File: src/rtl/alu_exec_wb.sv
// alu_exec_wb: two-stage execute/writeback stage in front of a 64x32 register file.
// E reads the register file combinationally and computes a result.
// W drives the write port for exactly one cycle.
// MUL is a 1+MUL_STEPS cycle shift-add sequence held in E.
// Optional macro ALU_WB_BYPASS_EN selects how a RAW hazard against W is resolved:
//   defined   - W's write data is forwarded into E, so there is no stall;
//   undefined - E holds one extra cycle and W carries a bubble.

module alu_exec_wb #(
  parameter int CNT_W     = 16,
  parameter int MUL_STEPS = 32
) (
  input  logic             CLK,
  input  logic             RST,
  input  logic             in_valid,
  output logic             in_ready,
  input  logic [3:0]       in_op,
  input  logic [5:0]       in_ra1,
  input  logic [5:0]       in_ra2,
  input  logic [5:0]       in_wa,
  output logic [5:0]       RA1,
  output logic [5:0]       RA2,
  input  logic [31:0]      RD1,
  input  logic [31:0]      RD2,
  output logic [5:0]       WA,
  output logic [31:0]      WD,
  output logic             WE1,
  output logic             busy,
  output logic [CNT_W-1:0] wr_count
);

  localparam int              MC_W     = (MUL_STEPS > 1) ? $clog2(MUL_STEPS) : 1;
  localparam logic [MC_W-1:0] MUL_LAST = MC_W'(MUL_STEPS - 1);

  localparam logic [3:0] OP_ADD  = 4'd0;
  localparam logic [3:0] OP_SUB  = 4'd1;
  localparam logic [3:0] OP_AND  = 4'd2;
  localparam logic [3:0] OP_OR   = 4'd3;
  localparam logic [3:0] OP_XOR  = 4'd4;
  localparam logic [3:0] OP_SLL  = 4'd5;
  localparam logic [3:0] OP_SRL  = 4'd6;
  localparam logic [3:0] OP_SRA  = 4'd7;
  localparam logic [3:0] OP_SLT  = 4'd8;
  localparam logic [3:0] OP_SLTU = 4'd9;
  localparam logic [3:0] OP_MUL  = 4'd10;

  // Result of the single-cycle opcodes; anything else yields zero.
  function automatic logic [31:0] alu_f(input logic [3:0] op, input logic [31:0] a,
                                        input logic [31:0] b);
    logic [31:0] r;
    r = 32'd0;
    case (op)
      OP_ADD:  r = a + b;
      OP_SUB:  r = a - b;
      OP_AND:  r = a & b;
      OP_OR:   r = a | b;
      OP_XOR:  r = a ^ b;
      OP_SLL:  r = a << b[4:0];
      OP_SRL:  r = a >> b[4:0];
      OP_SRA:  r = $unsigned($signed(a) >>> b[4:0]);
      OP_SLT:  r = {31'd0, ($signed(a) < $signed(b))};
      OP_SLTU: r = {31'd0, (a < b)};
      default: r = 32'd0;
    endcase
    return r;
  endfunction

  logic                   e_valid_r;
  logic [3:0]             e_op_r;
  logic [5:0]             e_ra1_r;
  logic [5:0]             e_ra2_r;
  logic [5:0]             e_wa_r;
  logic                   w_valid_r;
  logic                   mul_busy_r;
  logic [MC_W-1:0]        mul_cnt_r;
  logic [31:0]            mul_a_r;
  logic [31:0]            mul_b_r;
  logic [31:0]            mul_acc_r;
  logic [CNT_W-1:0]       wr_count_r;

  logic                   hz1_s;
  logic                   hz2_s;
  logic                   need_ops_s;
  logic                   stall_s;
  logic [31:0]            opa_s;
  logic [31:0]            opb_s;
  logic [31:0]            mul_sum_s;
  logic                   e_done_s;
  logic [31:0]            result_s;

  assign RA1      = e_ra1_r;
  assign RA2      = e_ra2_r;
  assign in_ready = !e_valid_r || e_done_s;
  assign busy     = e_valid_r || w_valid_r;
  assign wr_count = wr_count_r;

  // Hazard detection, operand selection and E completion.
  always_comb begin
    need_ops_s = e_valid_r && ((e_op_r <= OP_SLTU) || ((e_op_r == OP_MUL) && !mul_busy_r));
    hz1_s      = need_ops_s && WE1 && (WA == e_ra1_r);
    hz2_s      = need_ops_s && WE1 && (WA == e_ra2_r);
`ifdef ALU_WB_BYPASS_EN
    stall_s    = 1'b0;
    opa_s      = hz1_s ? WD : RD1;
    opb_s      = hz2_s ? WD : RD2;
`else
    stall_s    = hz1_s || hz2_s;
    opa_s      = RD1;
    opb_s      = RD2;
`endif
    mul_sum_s  = mul_acc_r + (mul_b_r[0] ? mul_a_r : 32'd0);
    if (!e_valid_r || stall_s) begin
      e_done_s = 1'b0;
    end else if (e_op_r == OP_MUL) begin
      e_done_s = mul_busy_r && (mul_cnt_r == MUL_LAST);
    end else begin
      e_done_s = 1'b1;
    end
    result_s   = (e_op_r == OP_MUL) ? mul_sum_s : alu_f(e_op_r, opa_s, opb_s);
  end

  // E register capture on handshake; retire when E completes.
  always_ff @(posedge CLK or posedge RST) begin
    if (RST) begin
      e_valid_r <= 1'b0;
      e_op_r    <= 4'd0;
      e_ra1_r   <= 6'd0;
      e_ra2_r   <= 6'd0;
      e_wa_r    <= 6'd0;
    end else if (in_valid && in_ready) begin
      e_valid_r <= 1'b1;
      e_op_r    <= in_op;
      e_ra1_r   <= in_ra1;
      e_ra2_r   <= in_ra2;
      e_wa_r    <= in_wa;
    end else if (e_done_s) begin
      e_valid_r <= 1'b0;
    end
  end

  // Iterative multiply: latch operands, then one shift-add step per cycle.
  always_ff @(posedge CLK or posedge RST) begin
    if (RST) begin
      mul_busy_r <= 1'b0;
      mul_cnt_r  <= '0;
      mul_a_r    <= 32'd0;
      mul_b_r    <= 32'd0;
      mul_acc_r  <= 32'd0;
    end else if (e_valid_r && (e_op_r == OP_MUL) && !stall_s) begin
      if (!mul_busy_r) begin
        mul_busy_r <= 1'b1;
        mul_cnt_r  <= '0;
        mul_a_r    <= opa_s;
        mul_b_r    <= opb_s;
        mul_acc_r  <= 32'd0;
      end else if (e_done_s) begin
        mul_busy_r <= 1'b0;
      end else begin
        mul_acc_r  <= mul_sum_s;
        mul_a_r    <= mul_a_r << 1;
        mul_b_r    <= mul_b_r >> 1;
        mul_cnt_r  <= mul_cnt_r + MC_W'(1);
      end
    end
  end

  // W stage: one-cycle write pulse; a stall or NOP leaves WE1 low.
  always_ff @(posedge CLK or posedge RST) begin
    if (RST) begin
      w_valid_r <= 1'b0;
      WE1       <= 1'b0;
      WA        <= 6'd0;
      WD        <= 32'd0;
    end else if (e_done_s) begin
      w_valid_r <= 1'b1;
      WE1       <= (e_op_r <= OP_MUL);
      if (e_op_r <= OP_MUL) begin
        WA <= e_wa_r;
        WD <= result_s;
      end
    end else begin
      w_valid_r <= 1'b0;
      WE1       <= 1'b0;
    end
  end

  // Count committed writes, wrapping naturally.
  always_ff @(posedge CLK or posedge RST) begin
    if (RST) begin
      wr_count_r <= '0;
    end else if (WE1) begin
      wr_count_r <= wr_count_r + CNT_W'(1);
    end
  end

endmodule
File: config.mk
export PLATFORM = asap7
export DESIGN_NAME = alu_exec_wb
export DESIGN_NICKNAME = d
export VERILOG_FILES = /design/src/rtl/alu_exec_wb.sv
export SDC_FILE = /design/constraint.sdc
export NUM_CORES = 1
export LEC_CHECK = 0
export ABC_CLOCK_PERIOD_IN_PS = 620
export BUFFER_PORTS_ARGS = -buffer_cell BUFx4_ASAP7_75t_R
export CAP_MARGIN = 20
export CORE_ASPECT_RATIO = 1.75
export CORE_MARGIN = 2
export CORE_UTILIZATION = 50
export CORNER = BC
export DETAILED_ROUTE_END_ITERATION = 16
export GPL_ROUTABILITY_DRIVEN = 1
export PLACE_DENSITY = 0.76
export RECOVER_POWER = 100
export SYNTH_ARGS = -nofsm -noshare
export SYNTH_HDL_FRONTEND = slang
export SYNTH_SLANG_ARGS = --single-unit
File: constraint.sdc
# times in ps, capacitances in fF
create_clock -name CLK -period 620 [get_ports CLK]
set_input_delay 155 -clock CLK [delete_from_list [all_inputs] [get_ports CLK]]
set_output_delay 155 -clock CLK [all_outputs]
set_load 10 [all_outputs]
Yosys cells after proc, flatten, opt, wreduce, memory -nomap -nowiden
Index checks and enable logic that the tools add are counted.
Cells by class
  multipliers: 0
  shifts and indexed selects: 3
  reductions and logical operators: 21
  multiplexer cells: 19
  bitwise operators: 3
  $add $sub $neg: 5
  divide/modulo/power cells: 0
  $lt $le $gt $ge: 4
  eq/ne operators: 14
Operator list (count)
  $pmux W32 S10: 1
  $mux W32: 8
  $add A32 B32 Y32: 2
  $lt A32 B32 Y1: 2
  $and A32 B32 Y32: 1
  $or A32 B32 Y32: 1
  $shl A32 B5 Y32: 1
  $shr A32 B5 Y32: 1
  $sshr A32 B5 Y32: 1
  $sub A32 B32 Y32: 1
  $xor A32 B32 Y32: 1
  $add A16 B1 Y16 const B: 1
  $eq A4 B3 Y1 const B: 4
  $eq A4 B4 Y1 const B: 3
  $eq A6 B6 Y1: 2
  $mux W5: 2
  $logic_and A1 B1 Y1: 9
  $eq A4 B2 Y1 const B: 2
  $le A4 B4 Y1 const B: 2
  $mux W1: 8
  $add A5 B1 Y5 const B: 1
  $eq A5 B5 Y1 const B: 1
  $logic_or A1 B1 Y1: 5
  $eq A4 B1 Y1 const B: 1
  5 further kinds: 8
Word-level totals
  word-level logic and storage cells: 84
  latch bits: 0
  input port bits: 89
  bits in writable memories: 0
  ROM bits: 0
  register bits: 181
  memories kept: 0
  output and inout bits: 69

Longest topological paths before layout
Gate-level depths: netlist (run 1).
  depth in word-level cells: 12
  depth in mapped cells: 18
  depth with buffers taken out: 12

Least setup slack after synthesis (run 1)
OpenSTA, ideal clock, no wires.
  path type: in2reg
  start: input port RD2[1]
  end: register WD[30]
  data required time: 605.2 ps
  buffers on the path: 3
  cell stages on the path: 15
  path slack: 143.0 ps
  setup time: 14.8 ps
  data arrival time: 462.2 ps
  path through: INVx1 -> BUFx2 -> BUFx2 -> BUFx2 -> FAx1 -> MAJx2 -> MAJx2 -> AND3x1 -> OA21x2 -> OA211x2 -> AO21x1 -> AO21x1 -> XNOR2x2 -> AO221x1 -> OA22x2
On the way
  word-level cells in the longest chain between the ends: 3
  elaborated cells on any way between the ends: 7
  those cells by class: 2 x add/sub; 3 x shift; 2 x mux
RTL lines
  from (decl): line 24  | input logic [31:0] RD2,
  $sub A32 B32 Y32, or another cell as far along: line 54  | OP_SUB: r = a - b;
  $pmux W32 S10 *: line 52  | case (op)
  $mux W32 *: line 119  | result_s = (e_op_r == OP_MUL) ? mul_sum_s : alu_f(e_op_r, opa_s, opb_s);
  to (signal assigned): line 179  | WD <= result_s;
  to (decl): line 26  | output logic [31:0] WD,
Every way passes the cells marked *; elsewhere a longest branch is shown, timed or not.
A chain may end at the register's enable or synchronous reset.

Final worst setup path (run 1)
  start: register e_op_r[3]
  end: output port in_ready
On the way
  word-level cells in the longest chain between the ends: 10
  elaborated cells on any way between the ends: 13
  those cells by class: 1 x order compare; 1 x eq/ne; 2 x mux; 9 x reduce/logical
RTL lines
  from (decl): line 69  | logic [3:0] e_op_r;
  from (signal assigned): line 132  | e_op_r <= in_op;
  branches (longest 8 deep; another with $le A4 B4 Y1)
  $mux W1 *: line 112  | if (!e_valid_r || stall_s) begin
  $logic_or A1 B1 Y1 *: line 93  | assign in_ready = !e_valid_r || e_done_s;
  to (decl): line 16  | output logic in_ready,
Mark *: on every way between the ends.

==> metrics.md, run 1 <==
| Metric | Value |
|---|---|
| Area leader, netlist | DFFASRHQNx1 |
| Clk Tree Root Cell | BUFx8 |
| Die ar. | 900 um^2 |
| M4 wire length | 1170 um |
| First-pass DRT Iterations | 4 |
| Crit share post-route | 0.861 |
| WS Path Type | reg -> out |
| Area Overhead vs Synth | 6.47% |
| CP Data Required Time | 465 ps |
| Syn avg cell area | 0.119 um^2 |
| Die extent in x | 23.6 um |
| I/O pins | 158 |
| Count leader, synth | BUFx2 |
| Post-route ant nets | 0 |
| Register area share after synthesis | 0.205 |
| Vias | 29,048 |
| Post-CTS Resized | 0 |
| Reg clk slew, reported paths | 14 ps |
| Post-placement setup slack | 110 ps |
| Initial Util | 0.504 |
| Ratio of cells with drive above 1 in the final layout | 0.418 |
| DRT M2 WL | 2720 um |
| Final TNS setup | 0 ps |
| Final Hold Vio Count | 0 |
| Final setup fails | 0 |
| Max Fclk | 1870 MHz |
| Max-Slew Margin vs Limit | -0.369 |
| Post-layout util | 0.537 |
| Async set or reset register ratio after synthesis | 1.00 |
| Detailed-route wire length per cell | 3.29 um |
| RSZ-0062 raised after global routing | false |
| Worst Path Arrival | 379 ps |
| Min Clock Period, post-route | 534 ps |
| CTS tree | done |
| # rows | 126 |
| Run status | finished, violations left |
| Setup slack after layout | 86.1 ps |
| Post-synthesis register bit count | 181 |
| Max Slew Vio Count | 223 |
| Worst Path Max Fanout | 19 |
| TritonCTS buffer count | 17 |
| Final HPWL DP | 8330 um |
| Endpoint class of the critical path | output pin |
| CP most frequent cell | BUFx2 |
| Total grt overflow | 0 |
| Clk buf depth | 2 |
| Finished Layout Cells | 3,190 |
| Crit path max-delay family | buffers and inverters |
| HP Class | reg -> reg |
| Largest net degree at the start of global routing | 97 |
| Critical Path Max Stage Delay | 67 ps |
| Peak supply drop | 4070 uV |
| Least-Margin Pin Slew | 438 ps |
| Violated checks | capacitance limit, slew limit |
| Synth cell count leaders | BUFx2, AO21x1, INVx1, NAND2x1, OA211x2 |
| Setup bufs post-CTS | 0 |
| Cts hold-fix bufs | 0 |
| 1st-iter DRT viols | 844 |
| PD cells | 12,000 nW/um^2 |
| Yosys top cell area share | 0.205 |
| Drt drc | 0 |
| Dpl cells | 3,157 |
| GP Congestion | 0.753 |
| CTS H-tree depth | 4 |
| Final layout net count | 3,017 |
| Cells after Synth | 2,800 |
| First-pass GRT wire length | 15,100 um |
| Synth unique cells | 45 |
| Die H | 38.2 um |
| Vias in the first global route | 25,711 |
| Startpoint Class | register |
| Clock sink count | 181 |
| Leakage | 221 nW |
| Routed length on M3 | 5450 um |
| Final wirelength | 10,500 um |
| Port bufs | 157 |
| # diodes | 0 |
| WP buf/inv | 4 |
| Critical path's slowest cell | AND4x1 |
| Clock skew | 14.9 ps |
| Total GRT Usage | 0.134 |
| Avg Vias per Cell | 9.11 |
| Largest cells by area after synthesis | DFFASRHQNx1, OA211x2, XNOR2x2 |
| Worst path cell trace | BUFx2, INVx1, BUFx2, AND4x1, NAND2x1, AO21x1, BUFx2 |
| Post-synthesis cell area | 335 um^2 |
| Clock Latency Late Sink | 71 ps |
| Max-cap violations | 1 |
| Predominant post-synthesis flop cell | DFFASRHQNx1 |
| YS warnings | 1 |
| Core area | 663 um^2 |
==> power breakdown <==
| group | switching (W) | internal, W |
|---|---|---|
| clock | 0.000230 | 0.000290 |
| sequential | 0.000298 | 0.000676 |
| combinational | 0.00143 | 0.00134 |
==> state kept, by name, summed over array words and instances (netlist names) <==
signal      cells
mul_acc_r      32
mul_a_r        32
mul_b_r        32
w_valid_r       1
RA1             6
wr_count       16
mul_busy_r      1
e_op_r          4
WE1             1
mul_cnt_r       5
WA              6
WD             32
e_wa_r          6
e_valid_r       1
RA2             6
==> final timing paths <==
check                                 start           end  slack, ps  cells past startpoint
worst max-delay path              e_op_r[3]      in_ready         86                      7
worst min-delay path            mul_b_r[24]   mul_b_r[24]         39                      1
worst max register to register   mul_b_r[0]        WD[25]         88                     10
worst min register to register  mul_b_r[24]   mul_b_r[24]         39                      1
max in group asynchronous               RST   mul_b_r[26]        286                      3
min in group asynchronous               RST  wr_count[15]        123                      2
==> cells in the final DEF, fill, tap and decap left out, drive strengths merged, types with 136 or more instances in the layout <==
master     instances
OR3              136
NAND2            201
TIEHI            181
DFFASRHQN        181
XNOR2            143
OA211            201
AND2             153
INV              220
OA21             172
AO21             235
BUF              210
==> logic make-up (layout without fill, tap and decap cells) <==
kind of cell / count (synthesis) / after routing / synth area share
xor gates and xnor gates: 191 / 191 / 0.0916
other: 1 / 181 / 0.000131
DFF: 181 / 181 / 0.205
AOI/OAI and AO/OA: 979 / 979 / 0.342
adders and majority gates: 100 / 100 / 0.0399
and+or+nand+nor: 867 / 867 / 0.234
buffers and inverters: 481 / 439 / 0.0868
==> per-stage QoR <==
step	total power, W	hold WS, ps	area [um^2]
2_1_floorplan	0.00334	36.5	342
3_3_place_gp	0.00369	37.9	349
3_5_place_dp	0.00372	38.4	349
4_1_cts	0.00425	38.6	359
5_1_grt	0.00436	39.0	356
6_report	0.00427	38.5	356
==> cell type report <==
class,count,area [um^2]
fill,3514,307
multi-input combinational,2137,237
sequential,181,68.6
timing repair buffer,191,16.9
inverter,216,9.45
tie,181,7.92
tap,252,7.35
clock buffer,19,5.72
clock inverter,13,3.43
==> routing by layer <==
| layer | track usage | up-vias | part of all wire |
|---|---|---|---|
| M4 | 0.0262 | 555 | 0.11 |
| M5 | 0.0860 | 23 | 0.10 |
| M6 | 0.000819 | 20 | 0.00095 |
| M7 | 0.00998 | - | 0.0085 |
| M1 | - | 10024 | - |
| M2 | 0.239 | 15757 | 0.26 |
| M3 | 0.292 | 2669 | 0.52 |
Power figures use the tool's default switching activity.
==> run 2: changes to the inputs <==
Settings changed: CORE_MARGIN 2 to not set.
==> run 2 against run 1 <==
  * The flow still finishes with violations (capacitance limit, slew limit)
  * Critical path depth unchanged
  * First-iteration DRC count increased by 10%
  * Worst hold slack got worse by 0.22 ps
  * Clock skew decreased by 1.0 ps
  * Core utilization about the same
  * Sequential share of layout area about the same
  * Critical path type unchanged
  * Critical endpoint unchanged
  * Largest cell class unchanged
==> metrics.md, run 2 (synthesized netlist as in run 1, its figures left out) <==
| Metric | Value |
|---|---|
| Fill cells | 3,538 (+0.68%) |
| Reg clk slew, reported paths | 14 ps (about the same) |
| Setup bufs post-CTS | 0 (unchanged) |
| Least-Margin Pin Slew | 414 ps (-23.7 ps) |
| Critical path's slowest cell | AND4x1 |
| Core area | 663 um^2 (unchanged) |
| Run status | finished, violations left |
| Clk buf depth | 2 (unchanged) |
| WS Path Type | reg -> out |
| Detailed-route wire length per cell | 3.18 um (-3.2%) |
| Initial Util | 0.504 (unchanged) |
| Avg Vias per Cell | 9.01 (-1.0%) |
| Final HPWL DP | 8180 um (-1.8%) |
| Cts hold-fix bufs | 0 (unchanged) |
| Drt drc | 0 (unchanged) |
| Port bufs | 157 (unchanged) |
| Clock skew | 13.8 ps (-1.02 ps) |
| Final Hold Vio Count | 0 (unchanged) |
| Hold path start | mul_b_r[27] |
| 1st-iter DRT viols | 929 (+10%) |
| Worst Path Arrival | 380 ps (about the same) |
| Peak supply drop | 4420 uV (+8.6%) |
| Worst Hold Path EP | mul_b_r[27] |
| FF-to-FF path depth | 9 (-1) |
| Max-cap violations | 1 (unchanged) |
| Most frequent cells in the layout | AO21x1, INVx1, NAND2x1, OA211x2 |
| Critical Path Max Stage Delay | 65 ps (-2 ps) |
| Worst Path Max Fanout | 22 (+3) |
| Die ar. | 781 um^2 (-13%) |
| Die extent in x | 21.6 um (-8.5%) |
| Vias | 28,773 (-0.95%) |
| Most common cell after layout, fill and taps aside | AO21x1 |
| GP Congestion | 0.781 (+3.7%) |
| First-pass GRT wire length | 14,700 um (-3.0%) |
| Clk Tree Root Cell | BUFx8 |
| Endpoint class of the critical path | output pin |
| CP most frequent cell | BUFx2 |
| Die H | 36.2 um (-5.2%) |
| Final TNS setup | 0 ps (unchanged) |
| PD cells | 11,900 nW/um^2 (-1.1%) |
| TritonCTS buffer count | 17 (unchanged) |
| Max-Slew Margin vs Limit | -0.295 (+0.0741) |
| Leakage | 221 nW (about the same) |
| Min Clock Period, post-route | 535 ps (+1.03 ps) |
| Final layout net count | 3,019 (+0.066%) |
| # rows | 126 (unchanged) |
| Largest net degree at the start of global routing | 66 (-32%) |
| Post-CTS Resized | 0 (unchanged) |
| Final wirelength | 10,200 um (-3.1%) |
| HP Class | reg -> reg |
| Violated checks | capacitance limit, slew limit |
| Worst path cell trace | BUFx2, INVx1, BUFx2, AND4x1, NAND2x1, AO21x1, BUFx2 |
| Startpoint Class | register |
| Clock sink count | 181 (unchanged) |
| Post-route ant nets | 0 (unchanged) |
| # diodes | 0 (unchanged) |
| RR Endpoint | mul_acc_r[24] |
| Area Overhead vs Synth | 6.38% (about the same) |
| Total Power | 0.00422 W (-1.1%) |
| Hold Path Stages | 1 (unchanged) |
| I/O pins | 158 (unchanged) |
| First-pass DRT Iterations | 4 (unchanged) |
| Crit share post-route | 0.863 (+0.00166) |
| CTS tree | done |
| Total GRT Usage | 0.153 (+0.0190) |
| Vias in the first global route | 25,472 (-0.93%) |
| CP Data Required Time | 465 ps (about the same) |
| FF-to-FF Start | e_op_r[1] |
| Max Slew Vio Count | 58 (-74%) |
| Setup slack, reg-to-reg | 127 ps (+39 ps) |
| CTS H-tree depth | 4 (unchanged) |
| Final setup fails | 0 (unchanged) |
| Ratio of cells with drive above 1 in the final layout | 0.418 (about the same) |
| Clock Latency Late Sink | 71 ps (about the same) |
| Total grt overflow | 0 (unchanged) |
| Max Fclk | 1870 MHz (-0.19%) |
| RSZ-0062 raised after global routing | false |
==> run 2: cell types whose count changed in the layout (fill, tap and decap cells not counted) <==
cell,delta
BUFx3,+5
BUFx2,-2
CKINVDCx10,-2
CKINVDCx5p33,-2
CKINVDCx6p67,+2
BUFx6f,-1
BUFx8,-1
INVx11,+1
INVx3,+1
INVx5,+1
==> run 2: where the power goes <==
group	switching, W	internal (W)
registers	0.000302	0.000676
clock network	0.000230	0.000283
logic	0.00142	0.00130
==> run 2: worst max-delay path by stage <==
stage | to | startpoint | slack, ps | cells past startpoint
2_1_floorplan | RA1[0] | RST | 124 | 1
3_3_place_gp | WD[30] | RD2[1] | 104 | 13
3_5_place_dp | WD[30] | RD2[1] | 101 | 13
4_1_cts | in_ready | e_op_r[1] | 86 | 7
5_1_grt | in_ready | e_op_r[1] | 72 | 7
6_report | in_ready | e_op_r[1] | 85 | 7
==> run 2: area by class of cell <==
type                       count  area [um^2]  share of cell area
tap                          252         7.35              0.0206
inverter                     216         9.45              0.0265
timing repair buffer         193         17.0              0.0478
clock inverter                14         3.15             0.00885
multi-input combinational   2137          237               0.666
clock buffer                  18         5.54              0.0156
sequential                   181         68.6               0.193
tie                          181         7.92              0.0222
==> run 2: through the flow <==
step / instance area (um^2) / setup WS, ps / util / hold slack [ps] / std cells
6_report: 356 / 85.1 / 0.537 / 38.3 / 3192
5_1_grt: 356 / 72.0 / 0.537 / 38.6 / 3192
4_1_cts: 358 / 86.5 / 0.540 / 38.4 / 3192
3_5_place_dp: 350 / 101 / 0.527 / 38.3 / 3160
3_3_place_gp: 350 / 104 / 0.527 / 38.0 / 3160
2_1_floorplan: 342 / 124 / - / 36.5 / 2980
==> run 2: metal layers <==
| layer | track usage | vias to the layer above | routed length [um] |
|---|---|---|---|
| M5 | 0.0880 | 32 | 888 |
| M3 | 0.340 | 2410 | 5400 |
| M4 | 0.0253 | 451 | 1020 |
| M2 | 0.276 | 15824 | 2690 |
| M6 | 0.00147 | 28 | 12 |
| M7 | 0.0175 | - | 141 |
| M1 | - | 10028 | - |
==> run 2: critical path, delay by kind of cell (launching register included) <==
family | cells | cell delay [ps]
buffers and inverters | 4 | 123
AND/OR/NAND/NOR | 2 | 85
AO/OA/AOI/OAI | 1 | 53
flip-flops | 1 | 39
